<file path="config.mk">
export PLATFORM = asap7
export DESIGN_NAME = keychain_ctrl
export DESIGN_NICKNAME = d
export VERILOG_FILES = /design/src/rtl/keychain_ctrl.sv
export SDC_FILE = /design/constraint.sdc
export NUM_CORES = 1
export LEC_CHECK = 0
export ABC_AREA = 1
export BUFFER_PORTS_ARGS = -buffer_cell BUFx2_ASAP7_75t_R
export CORE_MARGIN = 1.2
export CORE_UTILIZATION = 30
export CORNER = BC
export DETAILED_ROUTE_END_ITERATION = 12
export MAX_ROUTING_LAYER = M5
export PLACE_DENSITY = 0.47
export SLEW_MARGIN = 20
export SYNTH_ARGS = -nofsm -noshare
export SYNTH_HDL_FRONTEND = slang
export SYNTH_SLANG_ARGS = --single-unit
</file>
<file path="constraint.sdc">
# times in ps, capacitances in fF
create_clock -name clk_in -period 230 [get_ports clk_in]
set_input_delay 11.5 -clock clk_in [delete_from_list [all_inputs] [get_ports clk_in]]
set_output_delay 11.5 -clock clk_in [all_outputs]
set_load 1 [all_outputs]
</file>
<file path="src/rtl/keychain_ctrl.sv">
// Byte-level command sequencer between the UART and the keychain cipher core.
// Parses 'K'/'E' frames, loads key/message, runs the core and returns result or status.
`timescale 1ns/1ps
module keychain_ctrl #(
  parameter int KEY_BYTES      = 2,
  parameter int MSG_BYTES      = 1,
  parameter int TIMEOUT_CYCLES = 1_000_000
) (
  input  logic                   clk_in,
  input  logic                   rst_in,
  input  logic [7:0]             rx_data_in,
  input  logic                   rx_valid_in,
  output logic [7:0]             tx_data_out,
  output logic                   tx_valid_out,
  input  logic                   tx_ready_in,
  output logic [8*KEY_BYTES-1:0] key_out,
  output logic                   key_valid_out,
  output logic [8*MSG_BYTES-1:0] msg_out,
  output logic                   start_out,
  input  logic [8*MSG_BYTES-1:0] result_in,
  input  logic                   done_in,
  output logic                   busy_out
);

  localparam int KW        = 8 * KEY_BYTES;
  localparam int MW        = 8 * MSG_BYTES;
  localparam int MAX_BYTES = (KEY_BYTES > MSG_BYTES) ? KEY_BYTES : MSG_BYTES;
  localparam int CNT_W     = $clog2(MAX_BYTES + 1);
  localparam int TMR_W     = $clog2(TIMEOUT_CYCLES + 1);

  localparam logic [7:0] CMD_KEY    = 8'h4B;
  localparam logic [7:0] CMD_ENC    = 8'h45;
  localparam logic [7:0] STATUS_ACK = 8'h06;
  localparam logic [7:0] STATUS_NAK = 8'h15;

  localparam logic [CNT_W-1:0] KEY_LAST = CNT_W'(KEY_BYTES - 1);
  localparam logic [CNT_W-1:0] MSG_LAST = CNT_W'(MSG_BYTES - 1);
  localparam logic [CNT_W-1:0] CNT_ONE  = CNT_W'(1);
  localparam logic [TMR_W-1:0] TMR_LAST = TMR_W'(TIMEOUT_CYCLES - 1);
  localparam logic [TMR_W-1:0] TMR_ONE  = TMR_W'(1);

  typedef enum logic [2:0] {
    IDLE,
    RX_KEY,
    RX_MSG,
    START,
    WAIT_CORE,
    TX_RESULT,
    TX_STATUS
  } state_t;

  state_t            state_reg, state_next;
  logic [CNT_W-1:0]  cnt_reg, cnt_next;
  logic [TMR_W-1:0]  timer_reg, timer_next;
  logic [KW-1:0]     key_shadow_reg, key_shadow_next;
  logic [MW-1:0]     msg_shadow_reg, msg_shadow_next;
  logic [KW-1:0]     key_reg, key_next;
  logic              key_valid_reg, key_valid_next;
  logic [MW-1:0]     msg_reg, msg_next;
  logic              start_reg, start_next;
  logic [7:0]        tx_data_reg, tx_data_next;
  logic              tx_valid_reg, tx_valid_next;
  logic [MW-1:0]     tx_shift_reg, tx_shift_next;
  logic              busy_reg, busy_next;

  logic              tx_fire;
  logic [KW-1:0]     key_shift;
  logic [MW-1:0]     msg_shift;

  // Big-endian shift-in: the oldest byte drifts up to the MS position.
  assign key_shift = KW'({key_shadow_reg, rx_data_in});
  assign msg_shift = MW'({msg_shadow_reg, rx_data_in});
  assign tx_fire   = tx_valid_reg && tx_ready_in;

  always_ff @(posedge clk_in or posedge rst_in) begin
    if (rst_in) begin
      state_reg      <= IDLE;
      cnt_reg        <= '0;
      timer_reg      <= '0;
      key_shadow_reg <= '0;
      msg_shadow_reg <= '0;
      key_reg        <= '0;
      key_valid_reg  <= 1'b0;
      msg_reg        <= '0;
      start_reg      <= 1'b0;
      tx_data_reg    <= '0;
      tx_valid_reg   <= 1'b0;
      tx_shift_reg   <= '0;
      busy_reg       <= 1'b0;
    end else begin
      state_reg      <= state_next;
      cnt_reg        <= cnt_next;
      timer_reg      <= timer_next;
      key_shadow_reg <= key_shadow_next;
      msg_shadow_reg <= msg_shadow_next;
      key_reg        <= key_next;
      key_valid_reg  <= key_valid_next;
      msg_reg        <= msg_next;
      start_reg      <= start_next;
      tx_data_reg    <= tx_data_next;
      tx_valid_reg   <= tx_valid_next;
      tx_shift_reg   <= tx_shift_next;
      busy_reg       <= busy_next;
    end
  end

  always_comb begin
    state_next      = state_reg;
    cnt_next        = cnt_reg;
    timer_next      = timer_reg;
    key_shadow_next = key_shadow_reg;
    msg_shadow_next = msg_shadow_reg;
    key_next        = key_reg;
    key_valid_next  = key_valid_reg;
    msg_next        = msg_reg;
    start_next      = 1'b0;
    tx_data_next    = tx_data_reg;
    tx_valid_next   = tx_valid_reg;
    tx_shift_next   = tx_shift_reg;

    case (state_reg)
      IDLE: begin
        cnt_next   = '0;
        timer_next = '0;
        if (rx_valid_in) begin
          if (rx_data_in == CMD_KEY) begin
            key_shadow_next = '0;
            state_next      = RX_KEY;
          end else if (rx_data_in == CMD_ENC) begin
            msg_shadow_next = '0;
            state_next      = RX_MSG;
          end else begin
            tx_data_next  = STATUS_NAK;
            tx_valid_next = 1'b1;
            state_next    = TX_STATUS;
          end
        end
      end

      RX_KEY: begin
        if (rx_valid_in) begin
          key_shadow_next = key_shift;
          timer_next      = '0;
          if (cnt_reg == KEY_LAST) begin
            key_next       = key_shift;
            key_valid_next = 1'b1;
            tx_data_next   = STATUS_ACK;
            tx_valid_next  = 1'b1;
            state_next     = TX_STATUS;
          end else begin
            cnt_next = cnt_reg + CNT_ONE;
          end
        end else if (timer_reg == TMR_LAST) begin
          tx_data_next  = STATUS_NAK;
          tx_valid_next = 1'b1;
          state_next    = TX_STATUS;
        end else begin
          timer_next = timer_reg + TMR_ONE;
        end
      end

      RX_MSG: begin
        if (rx_valid_in) begin
          msg_shadow_next = msg_shift;
          timer_next      = '0;
          if (cnt_reg == MSG_LAST) begin
            // Without a committed key the message is refused and msg_out kept.
            if (key_valid_reg) begin
              msg_next   = msg_shift;
              start_next = 1'b1;
              state_next = START;
            end else begin
              tx_data_next  = STATUS_NAK;
              tx_valid_next = 1'b1;
              state_next    = TX_STATUS;
            end
          end else begin
            cnt_next = cnt_reg + CNT_ONE;
          end
        end else if (timer_reg == TMR_LAST) begin
          tx_data_next  = STATUS_NAK;
          tx_valid_next = 1'b1;
          state_next    = TX_STATUS;
        end else begin
          timer_next = timer_reg + TMR_ONE;
        end
      end

      START: begin
        state_next = WAIT_CORE;
      end

      WAIT_CORE: begin
        if (done_in) begin
          tx_data_next  = result_in[MW-1 -: 8];
          tx_shift_next = result_in << 8;
          tx_valid_next = 1'b1;
          cnt_next      = '0;
          state_next    = TX_RESULT;
        end
      end

      TX_RESULT: begin
        if (tx_fire) begin
          if (cnt_reg == MSG_LAST) begin
            tx_valid_next = 1'b0;
            state_next    = IDLE;
          end else begin
            tx_data_next  = tx_shift_reg[MW-1 -: 8];
            tx_shift_next = tx_shift_reg << 8;
            cnt_next      = cnt_reg + CNT_ONE;
          end
        end
      end

      TX_STATUS: begin
        if (tx_fire) begin
          tx_valid_next = 1'b0;
          state_next    = IDLE;
        end
      end

      default: begin
        tx_valid_next = 1'b0;
        state_next    = IDLE;
      end
    endcase

    busy_next = (state_next != IDLE);
  end

  assign tx_data_out   = tx_data_reg;
  assign tx_valid_out  = tx_valid_reg;
  assign key_out       = key_reg;
  assign key_valid_out = key_valid_reg;
  assign msg_out       = msg_reg;
  assign start_out     = start_reg;
  assign busy_out      = busy_reg;

endmodule

</file>
==> flow_metrics.py <==
metrics = {
    "power_and_ir_drop": {
        "p_leak_nw": 42.9,
        "vdd_drop_max_v": 0.00840,
        "p_sw_w": 0.00104,
        "p_comb_share_pct": 55.9,
        "power_frac_clock_pct": 14.9,
        "power.density_nw_per_um2": 27000,
        "p_seq_share_pct": 29.2,
        "switching_share_pct": 45.8,
        "p_int_w": 0.00123,
    },
    "critical_path": {
        "reg2reg_to": "msg_out[7]",
        "r2r_slack_ps": 10,
        "cp-start-kind": "register",
        "crit_path_end_kind": "register",
        "crit_start": "state_reg[0]",
        "required_ps": 266,
        "r2r_cells": 9,
        "cp_max_fo": 17,
        "r2r-start": "state_reg[0]",
        "arrival_ps": 256,
        "crit_type": "reg -> reg",
    },
    "placement": {
        "postPlaceCellArea_um2": 78.2,
        "gp_congestion": 0.656,
        "dp.final_hpwl_um": 1150,
        "place.port_buffers": 56,
        "dp.cells": 754,
    },
    "floorplanning": {
        "num_rows": 54,
        "die_w_um": 17.3,
        "die_area_um2": 300,
        "top_level_ports": 57,
        "die_h_um": 17.3,
        "initial_core_util_pct": 30.8,
        "core-area_um2": 217,
    },
    "sta": {
        "slew_headroom_pct": 70.8,
        "hold_viol_final": 0,
        "fin_setup_tns_ps": 0,
        "post-route-min-period_ps": 220,
        "slew_viol_final": 0,
        "tightest_slew_ps": 93.3,
        "finalCritPeriodShare_pct": 95.7,
        "rsz0062_at_grt": "no",
        "setup_viol": 0,
        "final.setup_skew_ps": 4.45,
        "fmax_ghz": 4.54,
    },
    "detailed_routing": {
        "drcViolationCount": 0,
        "via_per_inst": 5.98,
        "wl_per_cell_um": 1.87,
        "wl_m2_um": 715,
        "wirelength_um": 1530,
        "m3_length_um": 703,
        "drtAntennaViolNets": 0,
        "first_pass_iters": 3,
        "vias": 4883,
        "wl_m4_um": 78,
        "drt_iter0_markers": 84,
    },
    "clock_tree": {
        "clockRootBuffer": "BUFx4",
        "cts_made_buffers": 9,
        "cts_sinks": 69,
        "clockBufferDepth": 2,
        "cts_tree": "done",
        "clock_latency_ps": 50,
        "h-tree-depth": 3,
        "cts_setup_buffers": 0,
        "clk_pin_slew_ps": 23,
    },
    "yosys": {
        "syn_inst": 508,
        "yosysTopAreaCellShare_pct": 39.2,
        "syn_area_um2": 66.7,
        "ys_types": 36,
        "yosys_warnings": 1,
        "synth-seq-cells": 69,
        "yosysTopAreaCell": "DFFASRHQNx1",
        "yosysSeqAreaShare_pct": 39.2,
        "ys_async_sr_fraction_pct": 100,
        "ys.flop_type": "DFFASRHQNx1",
        "synth.top_cells.by_area": "DFFASRHQNx1 (39%), OAI21x1 (8.4%), NOR2x1 (8.0%), NAND2x1 (5.5%), INVx1 (5.3%)",
        "syn_avg_cell_area_um2": 0.131,
    },
    "finish": {
        "finalInstanceArea_um2": 84.2,
        "nets": 725,
        "area_growth_pct": 26.3,
        "antennaDiodeCount": 0,
        "drive_above_1_share_pct": 31.0,
        "largest_register_ffs": 20,
        "n_fill_cell": 1143,
        "post-route-util_pct": 38.9,
        "instances_no_fill": 817,
    },
    "min_path": {
        "holdPathStages": 5,
        "holdPathEnd": "tx_data_out[0]",
        "min-delay-path-class": "in -> reg",
        "worstHoldStart": "result_in[0]",
    },
    "global_routing": {
        "grt_pass1_wl_um": 2440,
        "grt_usage_pct": 8.25,
        "grt_max_degree": 31,
        "overflow": 0,
        "grt_pass1_vias": 4728,
    },
    "job": {
        "cap_violations": 0,
    },
    "run_status": {
        "status": "finished clean",
    },
}
[layout by cell type, fill, tap and decap left out, types with 6 or more instances in the layout]
cell type    synthesis  layout
NAND2x2              7       8
NOR2x1              61      61
NAND3x1             13      13
OR3x1                6       6
NOR3x1               8       8
BUFx4                0       9
TIEHIx1              1      69
NAND2x1             42      41
AOI21x1             12      12
DFFASRHQNx1         69      69
AND3x1              31      31
AND2x2              12      12
AO21x1              37      37
OA21x2              19      19
BUFx2               13     103
INVx1               81      80
BUFx3                3      32
OAI21x1             48      48
[timing repair]
item,CTS,global route
hold buffers,45,2
gates resized for setup,0,2
endpoints found under the setup margin,0,6
hold endpoints to repair,42,2
[area by class of cell]
type | count | area (um2) | share of cell area (%)
clock buffer | 9 | 0.919 | 1.09
clock inverter | 7 | 1.63 | 1.94
inverter | 88 | 4.08 | 4.85
multi-input combinational | 329 | 34.6 | 41.0
sequential | 69 | 26.2 | 31.1
tap | 108 | 3.15 | 3.74
tie | 69 | 3.02 | 3.58
timing repair buffer | 138 | 10.7 | 12.7
[power by group through the flow]
stage	Sequential [W]	Clock [W]	Combinational, W
detailed placement	0.000678	0	0.00124
finish	0.000664	0.000338	0.00127
global placement	0.000676	0	0.00124
CTS	0.000665	0.000345	0.00128
global route	0.000672	0.000362	0.00134
floorplan	0.000675	0	0.000999
[worst max-delay path, cell delays in order, from the launching register on]
cell and delay, ps:
DFFASRHQNx1 61, INVx3 14, NOR2x2 16, NAND2x2 15, NOR2x1 18, AND2x4 21, BUFx4f 22, NOR2x1 10
AO21x1 12, BUFx2 13
[worst max-delay path by stage]
stage	end	slack, ps	depth (start not counted)
6_report	msg_out[7]	10	9
3_5_place_dp	timer_reg[6]	13	10
2_1_floorplan	timer_reg[16]	8	8
4_1_cts	msg_out[6]	8	9
3_3_place_gp	cnt_reg[0]	14	8
5_1_grt	msg_out[7]	3	9
[cell families after synthesis]
family	synth area share (%)
buffers and inverters	9.01
and+or+nand+nor	29.8
DFF	39.2
xor gates and xnor gates	1.20
AOI/OAI and AO/OA	20.7
other	0.0656
[metal layers]
metal	share of wire, %	global-route usage [%]	vias up
M7	0	-	-
M6	0	-	0
M5	1.8	1.51	0
M4	5.1	1.75	28
M3	46	12.0	154
M2	47	15.7	2750
M1	-	-	1951
[through the flow]
stage,hold WS (ps),total power [W],worst slack (ps)
2_1_floorplan,14.4,0.00167,8.18
3_3_place_gp,21.0,0.00191,13.9
3_5_place_dp,20.7,0.00192,13.4
4_1_cts,0.0890,0.00229,8.17
5_1_grt,0.0159,0.00238,3.41
6_report,0.997,0.00227,9.96
[Yosys cell counts, types with 5 or more instances]
library cell,count
INVx1,81
AOI21x1,12
XOR2x2,5
NOR3x1,8
AO21x1,37
AND3x1,31
NAND2x2,7
OR3x1,6
NAND3x1,13
NOR2x2,5
OA21x2,19
NAND2x1,42
NOR2x1,61
AND2x2,12
OAI21x1,48
BUFx2,13
DFFASRHQNx1,69
Note: power is estimated with default switching activity, not from simulation.
